[config.mk]
export PLATFORM = ihp-sg13g2
export DESIGN_NAME = vlg_sonar_ctrl
export DESIGN_NICKNAME = d
export VERILOG_FILES = /design/src/rtl/vlg_sonar_ctrl.sv
export SDC_FILE = /design/constraint.sdc
export NUM_CORES = 1
export LEC_CHECK = 0
export BUFFER_PORTS_ARGS = -buffer_cell sg13g2_buf_2
export CAP_MARGIN = 20
export CELL_PAD_IN_SITES_DETAIL_PLACEMENT = 1
export CELL_PAD_IN_SITES_GLOBAL_PLACEMENT = 2
export CORE_AREA = 18 18 177 165
export CTS_BUF_LIST = sg13g2_buf_2 sg13g2_buf_4 sg13g2_buf_8
export CTS_CLUSTER_DIAMETER = 120
export DETAILED_ROUTE_END_ITERATION = 7
export DIE_AREA = 0 0 195 183
export PLACE_DENSITY = 0.77
export SLEW_MARGIN = 10
export SYNTH_ARGS = -nofsm -noshare
export SYNTH_HDL_FRONTEND = slang
export SYNTH_SLANG_ARGS = --single-unit
[constraint.sdc]
create_clock -name i_clk -period 2 [get_ports i_clk]
set_input_delay 0.3 -clock i_clk [delete_from_list [all_inputs] [get_ports i_clk]]
set_output_delay 0.3 -clock i_clk [all_outputs]
set_load 0.02 [all_outputs]
[src/rtl/vlg_sonar_ctrl.sv]
// Ultrasonic ranging sequencer: trigger, echo timing in us, distance capture, periodic repeat.
// Optional 4-sample distance averaging is enabled by defining VLG_SONAR_AVG4_EN.
module vlg_sonar_ctrl #(
  parameter int CLK_FREQ_MHZ = 25,
  parameter int TRIG_US      = 10,
  parameter int PERIOD_US    = 60000,
  parameter int TIMEOUT_US   = 38000,
  parameter int CALC_LAT     = 1
) (
  input  logic        i_clk,
  input  logic        i_rst_n,
  input  logic        i_en,
  input  logic        i_echo,
  input  logic [13:0] i_s_mm,
  output logic        o_trig,
  output logic [15:0] o_t_us,
  output logic [13:0] o_dist_mm,
  output logic        o_dist_vld,
  output logic        o_timeout,
  output logic        o_busy
);

  // state  | meaning
  // IDLE   | disabled, waiting for i_en
  // TRIG   | driving the trigger pulse, period counter restarted
  // WAIT_H | waiting for the echo rising edge
  // MEAS   | timing the echo high phase
  // CALC   | waiting for the calculator pipeline
  // GAP    | waiting out the rest of the measurement period
  typedef enum logic [2:0] {IDLE, TRIG, WAIT_H, MEAS, CALC, GAP} state_t;

  localparam int            PW      = (CLK_FREQ_MHZ > 1) ? $clog2(CLK_FREQ_MHZ) : 1;
  localparam logic [PW-1:0] PRE_TC  = PW'(CLK_FREQ_MHZ - 1);
  localparam logic [15:0]   TRIG_TC = 16'(TRIG_US - 1);
  localparam logic [15:0]   TO_TC   = 16'(TIMEOUT_US - 1);
  localparam logic [15:0]   CALC_TC = 16'(CALC_LAT);
  localparam logic [19:0]   PER_END = 20'(PERIOD_US);
  localparam logic [19:0]   PER_TC  = 20'(PERIOD_US - 1);

  state_t        state, state_nxt;
  logic [PW-1:0] pre_cnt;
  logic [15:0]   us_cnt;
  logic [19:0]   per_cnt;
  logic          echo_s1, echo_s2, echo_prev;
  logic          tick, entry, rise, fall, per_done;
  logic          to_set, load_t, cap;

  assign tick     = (pre_cnt == PRE_TC);
  assign entry    = (state_nxt != state);
  assign rise     = echo_s2 & ~echo_prev;
  assign fall     = ~echo_s2 & echo_prev;
  assign per_done = (per_cnt == PER_END) || (tick && (per_cnt == PER_TC));

  always_ff @(posedge i_clk or negedge i_rst_n) begin
    if (!i_rst_n) begin
      state     <= IDLE;
      echo_s1   <= 1'b0;
      echo_s2   <= 1'b0;
      echo_prev <= 1'b0;
    end else begin
      state     <= state_nxt;
      echo_s1   <= i_echo;
      echo_s2   <= echo_s1;
      echo_prev <= echo_s2;
    end
  end

  always_comb begin
    state_nxt = state;
    to_set    = 1'b0;
    load_t    = 1'b0;
    cap       = 1'b0;
    case (state)
      IDLE:   if (i_en) state_nxt = TRIG;
      TRIG:   if (tick && (us_cnt == TRIG_TC)) state_nxt = WAIT_H;
      WAIT_H: begin
        if (rise) begin
          state_nxt = MEAS;
        end else if (tick && (us_cnt == TO_TC)) begin
          to_set    = 1'b1;
          state_nxt = GAP;
        end
      end
      // a falling edge takes priority over the timeout in the same clock
      MEAS: begin
        if (fall) begin
          load_t    = 1'b1;
          state_nxt = CALC;
        end else if (tick && (us_cnt == TO_TC)) begin
          to_set    = 1'b1;
          state_nxt = GAP;
        end
      end
      CALC: begin
        if (us_cnt == CALC_TC) begin
          cap       = 1'b1;
          state_nxt = GAP;
        end
      end
      GAP:     if (per_done) state_nxt = i_en ? TRIG : IDLE;
      default: state_nxt = IDLE;
    endcase
  end

  // us counter: trigger width, echo wait, echo width, and clocks in CALC
  always_ff @(posedge i_clk or negedge i_rst_n) begin
    if (!i_rst_n) begin
      pre_cnt <= '0;
      us_cnt  <= '0;
      per_cnt <= '0;
    end else begin
      pre_cnt <= (entry || tick) ? '0 : pre_cnt + 1'b1;
      if (entry) begin
        us_cnt <= '0;
      end else begin
        case (state)
          TRIG, WAIT_H, MEAS: if (tick) us_cnt <= us_cnt + 16'd1;
          CALC:               us_cnt <= us_cnt + 16'd1;
          default:            us_cnt <= us_cnt;
        endcase
      end
      if (state_nxt == TRIG && state != TRIG) per_cnt <= '0;
      else if (tick && (per_cnt != PER_END))  per_cnt <= per_cnt + 20'd1;
    end
  end

  always_ff @(posedge i_clk or negedge i_rst_n) begin
    if (!i_rst_n) begin
      o_trig    <= 1'b0;
      o_busy    <= 1'b0;
      o_timeout <= 1'b0;
      o_t_us    <= '0;
    end else begin
      o_trig    <= (state_nxt == TRIG);
      o_busy    <= (state_nxt != IDLE);
      o_timeout <= to_set;
      if (load_t) o_t_us <= us_cnt + 16'(tick);
    end
  end

`ifdef VLG_SONAR_AVG4_EN
  logic [3:0][13:0] smp;
  logic [2:0]       n_smp;
  logic             avg_pend;
  logic [15:0]      sum4;

  assign sum4 = 16'(smp[0]) + 16'(smp[1]) + 16'(smp[2]) + 16'(smp[3]);

  // average is registered one clock after capture, so the valid pulse trails CALC by one clock
  always_ff @(posedge i_clk or negedge i_rst_n) begin
    if (!i_rst_n) begin
      smp        <= '0;
      n_smp      <= '0;
      avg_pend   <= 1'b0;
      o_dist_mm  <= '0;
      o_dist_vld <= 1'b0;
    end else begin
      avg_pend   <= cap;
      o_dist_vld <= avg_pend;
      if (cap) begin
        smp <= {smp[2:0], i_s_mm};
        if (n_smp != 3'd4) n_smp <= n_smp + 3'd1;
      end
      if (avg_pend) o_dist_mm <= (n_smp == 3'd4) ? sum4[15:2] : smp[0];
    end
  end
`else
  always_ff @(posedge i_clk or negedge i_rst_n) begin
    if (!i_rst_n) begin
      o_dist_mm  <= '0;
      o_dist_vld <= 1'b0;
    end else begin
      o_dist_vld <= cap;
      if (cap) o_dist_mm <= i_s_mm;
    end
  end
`endif

endmodule

==> impl_metrics.json, run 1 <==
{
  "grt_pass1_wl_mm": 24.8,
  "via_per_inst": 6.40,
  "drive_gt1_frac": 0.140,
  "critPathArrivalTime_ns": 1.87,
  "die_w_um": 195,
  "r2r-end": "o_dist_mm[5]",
  "cts_buffer_depth": 2,
  "clkSinkCount": 81,
  "layout_common_cells": "dfrbpq_1 (81), buf_2 (53), buf_1 (49)",
  "grt_use_metal3": 0.0911,
  "clockPowerShare": 0.329,
  "die_h_um": 183,
  "power_density_nw_per_um2": 376,
  "grt_pass1_vias": 3813,
  "path_clk_slew_ns": 0.03,
  "vias": 3436,
  "r2r_start": "us_cnt[13]",
  "portBuffers": 51,
  "yosys.cell_types.count": 31,
  "dpl.hpwl_mm": 11.6,
  "switching_share": 0.146,
  "netlist_area_um2": 7840,
  "yosysSeqAreaShare": 0.506,
  "critPathMaxFanout": 8,
  "antenna_found_initial": 0,
  "endpoint": "o_dist_mm[5]",
  "pwr-share-seq": 0.656,
  "syn_nets": 466,
  "metal2_usage": 0.155,
  "comb_power_share": 0.014,
  "r2r_setup_slack_ns": 0.25,
  "worstSetupPathType": "reg -> reg",
  "max_cap_viol_count": 0,
  "final-hold-violation-count": 0,
  "period_share": 0.877,
  "ios": 52,
  "worstSetupStartpointType": "flip-flop",
  "ys_seq_elements": 81,
  "period_needed_ns": 1.75,
  "overflow": 0,
  "cts_root_buffer": "buf_8",
  "slowest_stage": "nor4_2",
  "p_leak_uw": 0.865,
  "drv_fanout": 1,
  "synth_top_area_frac": 0.506,
  "reg2regPathDepth": 6,
  "post_drt_wl_per_cell_um": 28.2,
  "clock_skew_ns": 0.00455,
  "syn_area_per_cell_um2": 17.5,
  "dp_slack_ns": 0.208,
  "drv_slew": 0,
  "ir_drop_mv": 3.35,
  "status": "finished, violations left",
  "worstPathRequired_ns": 2.11,
  "tightest_slew_ns": 0.392,
  "rsz0062_at_grt": "false",
  "synth_ff_type": "dfrbpq_1",
  "cts_hold_buf": 0,
  "p_sw_uw": 483,
  "end_kind": "flip-flop",
  "drc": 0,
  "max_stage_delay_ns": 0.27,
  "initial_core_util": 0.345,
  "cts_setup_buffers": 0,
  "violations": "max-fanout violations",
  "fmax_mhz": 570,
  "core_region_area_um2": 22800,
  "dr.pass1.iters": 4,
  "routed_wl_mm": 15.2,
  "postRouteAntennaNets": 0,
  "layout.nets": 542,
  "cts_buffers": 17,
  "synth_top_area_cell": "dfrbpq_1",
  "grt_max_degree": 17,
  "p_int_uw": 2830,
  "worstPathCellList": "nor4_2 -> nand2_1 -> nor4_2 -> buf_1 -> buf_1 -> mux2_1",
  "setup_viol": 0,
  "core.rowCount": 38,
  "layout_commonest_cell": "dfrbpq_1",
  "metal4_length_um": 137,
  "drtIter0Drc": 142,
  "syn_inst": 448,
  "globalplace.congestion": 0.500,
  "yosysWarnings": 1,
  "areaGrowthSynthToFinish_pct": 12.4,
  "hp-class": "in -> reg",
  "use_metal4": 0.000752,
  "synthTopCellsByArea": "dfrbpq_1 (51%), xnor2_1 (6.1%), a21oi_1 (4.9%)",
  "crit_start": "us_cnt[13]",
  "clk_latency_ns": 0.23,
  "cts-resized-gates": 0,
  "slew_headroom": 0.844,
  "fin_ws_ns": 0.245,
  "h-tree-depth": 4,
  "wl_metal3_mm": 6.69,
  "n_antenna_cell": 0,
  "grtUsageTotal": 0.0597,
  "fin_tns_setup_ns": 0,
  "grt-busiest-layer": "Metal2",
  "wl_metal2_mm": 8.33,
  "dieArea_um2": 35700,
  "cts_tree": "done",
  "num_tap_cells": 0
}
## cells in the mapped netlist, types with 2 or more instances
master	number
a21o_1	3
a21oi_1	42
a221oi_1	24
and2_1	7
and3_1	7
and4_1	5
buf_1	35
buf_2	9
dfrbpq_1	81
inv_1	12
mux2_1	16
nand2_1	29
nand2b_1	8
nand3_1	14
nand3b_1	6
nand4_1	10
nor2_1	29
nor2b_1	8
nor3_1	19
nor4_1	13
nor4_2	3
o21ai_1	5
or2_1	3
or3_1	2
xnor2_1	33
xor2_1	20
## worst min path at each step
stage	endpoint	cells after the start	start	slack, ns
after global placement	echo_s2	0	echo_s1	0.19
after floorplan	echo_s2	0	echo_s1	0.18
after CTS	echo_s1	1	i_echo	0.14
after global routing	echo_s1	1	i_echo	0.13
after detailed placement	echo_s2	0	echo_s1	0.19
final	echo_s1	1	i_echo	0.15
## metal layers
metal | vias up | share of wire
Metal4 | 2 | 0.0090
Metal5 | - | 0.00020
Metal2 | 1597 | 0.55
Metal3 | 29 | 0.44
Metal1 | 1808 | -
## cell families (layout without fill, tap and decap cells)
logic type,after synthesis,in the layout,synth area share
AND/OR/NAND/NOR,166,166,0.201
flip-flops,81,81,0.506
AO/OA/AOI/OAI,75,75,0.105
buffers and inverters,57,146,0.0530
XOR/XNOR,53,53,0.0981
multiplexers,16,16,0.0370
## state kept, by name, indices dropped and copies added (netlist names)
register,flops
echo_prev,1
echo_s1,1
echo_s2,1
o_busy,1
o_dist_mm,14
o_dist_vld,1
o_t_us,16
o_timeout,1
o_trig,1
per_cnt,20
pre_cnt,5
state,3
us_cnt,16
## stage by stage
step / instances / cell area [um2] / util / total power (uW) / hold WS (ns)
6_report: 537 / 8810 / 0.387 / 3310 / 0.155
5_1_grt: 537 / 8810 / 0.387 / 3410 / 0.126
4_1_cts: 537 / 8810 / 0.387 / 3340 / 0.141
3_5_place_dp: 505 / 8330 / 0.366 / 2240 / 0.189
3_3_place_gp: 505 / 8330 / 0.366 / 2240 / 0.187
2_1_floorplan: 448 / 7840 / - / 2200 / 0.184
## power groups by stage
| stage | logic, uW | registers, uW | clock network [uW] |
|---|---|---|---|
| after floorplan | 7.50 | 2200 | 0 |
| after global placement | 47.8 | 2190 | 0 |
| after detailed placement | 49.1 | 2200 | 0 |
| after CTS | 49.2 | 2170 | 1120 |
| after global routing | 53.3 | 2170 | 1190 |
| final | 48.0 | 2170 | 1090 |
## area by class of cell
type | instances | area, um2
fillers | 1578 | 13900
inverters | 12 | 65.3
multi-input cells | 310 | 3460
flip-flops and latches | 81 | 3970
repair buffers | 102 | 836
clock inverters | 15 | 81.6
clock buffers | 17 | 401
## critical path, delay by kind of cell (launching register included)
kind / cells / cell delay, ns
DFF: 1 / 0.25
buffers and inverters: 2 / 0.48
and+or+nand+nor: 3 / 0.71
muxes: 1 / 0.21
(Power assumes the default switching activity.)
==> inputs of run 2 (changes only) <==
==> constraint.sdc (replaced) <==
create_clock -name i_clk -period 2 [get_ports i_clk]
set_input_delay 0.1 -clock i_clk [delete_from_list [all_inputs] [get_ports i_clk]]
set_output_delay 0.1 -clock i_clk [all_outputs]
set_load 0.02 [all_outputs]
==> impl_metrics.json, run 2 (synthesis gave the netlist of run 1 again) <==
{
  "largest_reg_flops": 20,
  "grt_pass1_vias": 3705,
  "drc": 0,
  "cts_buffer_depth": 2,
  "initial_core_util": 0.345,
  "p_leak_uw": 0.863,
  "end_kind": "flip-flop",
  "via_per_inst": 6.41,
  "dpl.hpwl_mm": 11.7,
  "grt-busiest-layer": "Metal2",
  "n_antenna_cell": 0,
  "fillers": 1583,
  "ios": 52,
  "dp_cells": 506,
  "path_clk_slew_ns": 0.03,
  "dp_slack_ns": 0.225,
  "core_region_area_um2": 22800,
  "endpoint": "o_dist_mm[7]",
  "fin_ws_ns": 0.197,
  "critPathMaxFanout": 8,
  "clockPowerShare": 0.330,
  "die_h_um": 183,
  "comb_power_share": 0.015,
  "drv_slew": 0,
  "r2r_setup_slack_ns": 0.20,
  "period_share": 0.901,
  "drv_fanout": 1,
  "critPathArrivalTime_ns": 1.91,
  "multi_input_area_um2": 3460,
  "max_cap_viol_count": 0,
  "final_cells": 539,
  "routed_wl_mm": 15.3,
  "dr.pass1.iters": 4,
  "worstSetupStartpointType": "flip-flop",
  "cts_hold_buf": 1,
  "hp-class": "in -> reg",
  "tightest_slew_ns": 0.403,
  "cts_buffers": 17,
  "status": "finished, violations left",
  "setup_viol": 0,
  "p_sw_uw": 487,
  "grt_pass1_wl_mm": 24.5,
  "r2r_start": "us_cnt[15]",
  "clock_skew_ns": 0.00342,
  "fin_tns_setup_ns": 0,
  "clkSinkCount": 81,
  "drive_gt1_frac": 0.141,
  "cts_root_buffer": "buf_8",
  "cts_setup_buffers": 0,
  "layout_commonest_cell": "dfrbpq_1",
  "worstPathRequired_ns": 2.11,
  "rsz0062_at_grt": "false",
  "pwr-share-seq": 0.655,
  "areaGrowthSynthToFinish_pct": 12.7,
  "overflow": 0,
  "num_tap_cells": 0,
  "core.rowCount": 38,
  "post_drt_wl_per_cell_um": 28.3,
  "portBuffers": 51,
  "clk_latency_ns": 0.23,
  "grtUsageTotal": 0.0598,
  "drtIter0Drc": 160,
  "ir_drop_mv": 4.15,
  "crit_start": "us_cnt[15]",
  "postRouteAntennaNets": 0,
  "switching_share": 0.147,
  "metal2_usage": 0.152,
  "r2r-end": "o_dist_mm[7]",
  "die_w_um": 195,
  "regArea_um2": 3970,
  "grt_max_degree": 17,
  "h-tree-depth": 4,
  "cts_tree": "done",
  "antenna_found_initial": 0,
  "p_int_uw": 2830,
  "regMostFlops": "per_cnt",
  "period_needed_ns": 1.80,
  "layout_common_cells": "dfrbpq_1 (81), buf_2 (54), buf_1 (49)",
  "min_path_cells": 2,
  "power_density_nw_per_um2": 376,
  "reg_top3": "per_cnt x20, o_t_us x16, us_cnt x16",
  "worstSetupPathType": "reg -> reg",
  "violations": "max-fanout violations",
  "vias": 3456,
  "fmax_mhz": 555,
  "slew_headroom": 0.839,
  "reg2regPathDepth": 6,
  "use_metal4": 0,
  "grt_use_metal3": 0.0941,
  "globalplace.congestion": 0.501,
  "dieArea_um2": 35700,
  "cts-resized-gates": 0,
  "layout.nets": 544,
  "final-hold-violation-count": 0
}
[run 2: changes by cell type in the layout (fill, tap and decap cells not counted), sizes merged]
cell and change:
buf +1, dlygate4sd3 +1
[run 2: critical path, cell delays in order (launching register included)]
cell and delay, ns:
dfrbpq_1 0.26, nor4_1 0.19, nand4_1 0.29, nor4_2 0.25
buf_1 0.23, buf_1 0.25, mux2_1 0.21
[run 2: metal layers]
layer | wire, um | part of all wire | vias to the layer above
Metal4 | 170 | 0.011 | 0
Metal3 | 6720 | 0.44 | 31
Metal1 | - | - | 1814
Metal5 | 0 | 0 | -
Metal2 | 8380 | 0.55 | 1611
[run 2: how the worst min path moves through the flow]
stage | startpoint | to | slack (ns)
finish | i_s_mm[12] | o_dist_mm[12] | 0.06
global route | i_s_mm[5] | o_dist_mm[5] | 0.02
CTS | i_s_mm[12] | o_dist_mm[12] | 0.04
detailed placement | echo_s1 | echo_s2 | 0.18
global placement | echo_s1 | echo_s2 | 0.18
floorplan | i_echo | echo_s1 | 0.13
[run 2: cell type report]
class                   instances  area share
clock buffers                  17      0.0454
clock inverters                15     0.00924
inverters                      12     0.00739
multi-input cells             310       0.392
flip-flops and latches         81       0.449
repair buffers                104      0.0975
[run 2: metrics by stage]
step            util  cell area, um2  hold WS [ns]  power (uW)
2_1_floorplan      -            7840         0.132        2200
5_1_grt        0.388            8840        0.0239        3420
3_3_place_gp   0.367            8340         0.185        2240
3_5_place_dp   0.367            8340         0.185        2240
6_report       0.388            8840        0.0596        3320
4_1_cts        0.388            8840        0.0368        3350
[run 2: power groups by stage]
stage / logic (uW) / clock network, uW / registers [uW]
floorplan: 7.50 / 0 / 2200
global placement: 47.2 / 0 / 2190
detailed placement: 48.6 / 0 / 2200
CTS: 50.0 / 1130 / 2170
global route: 54.3 / 1200 / 2170
finish: 48.8 / 1100 / 2170
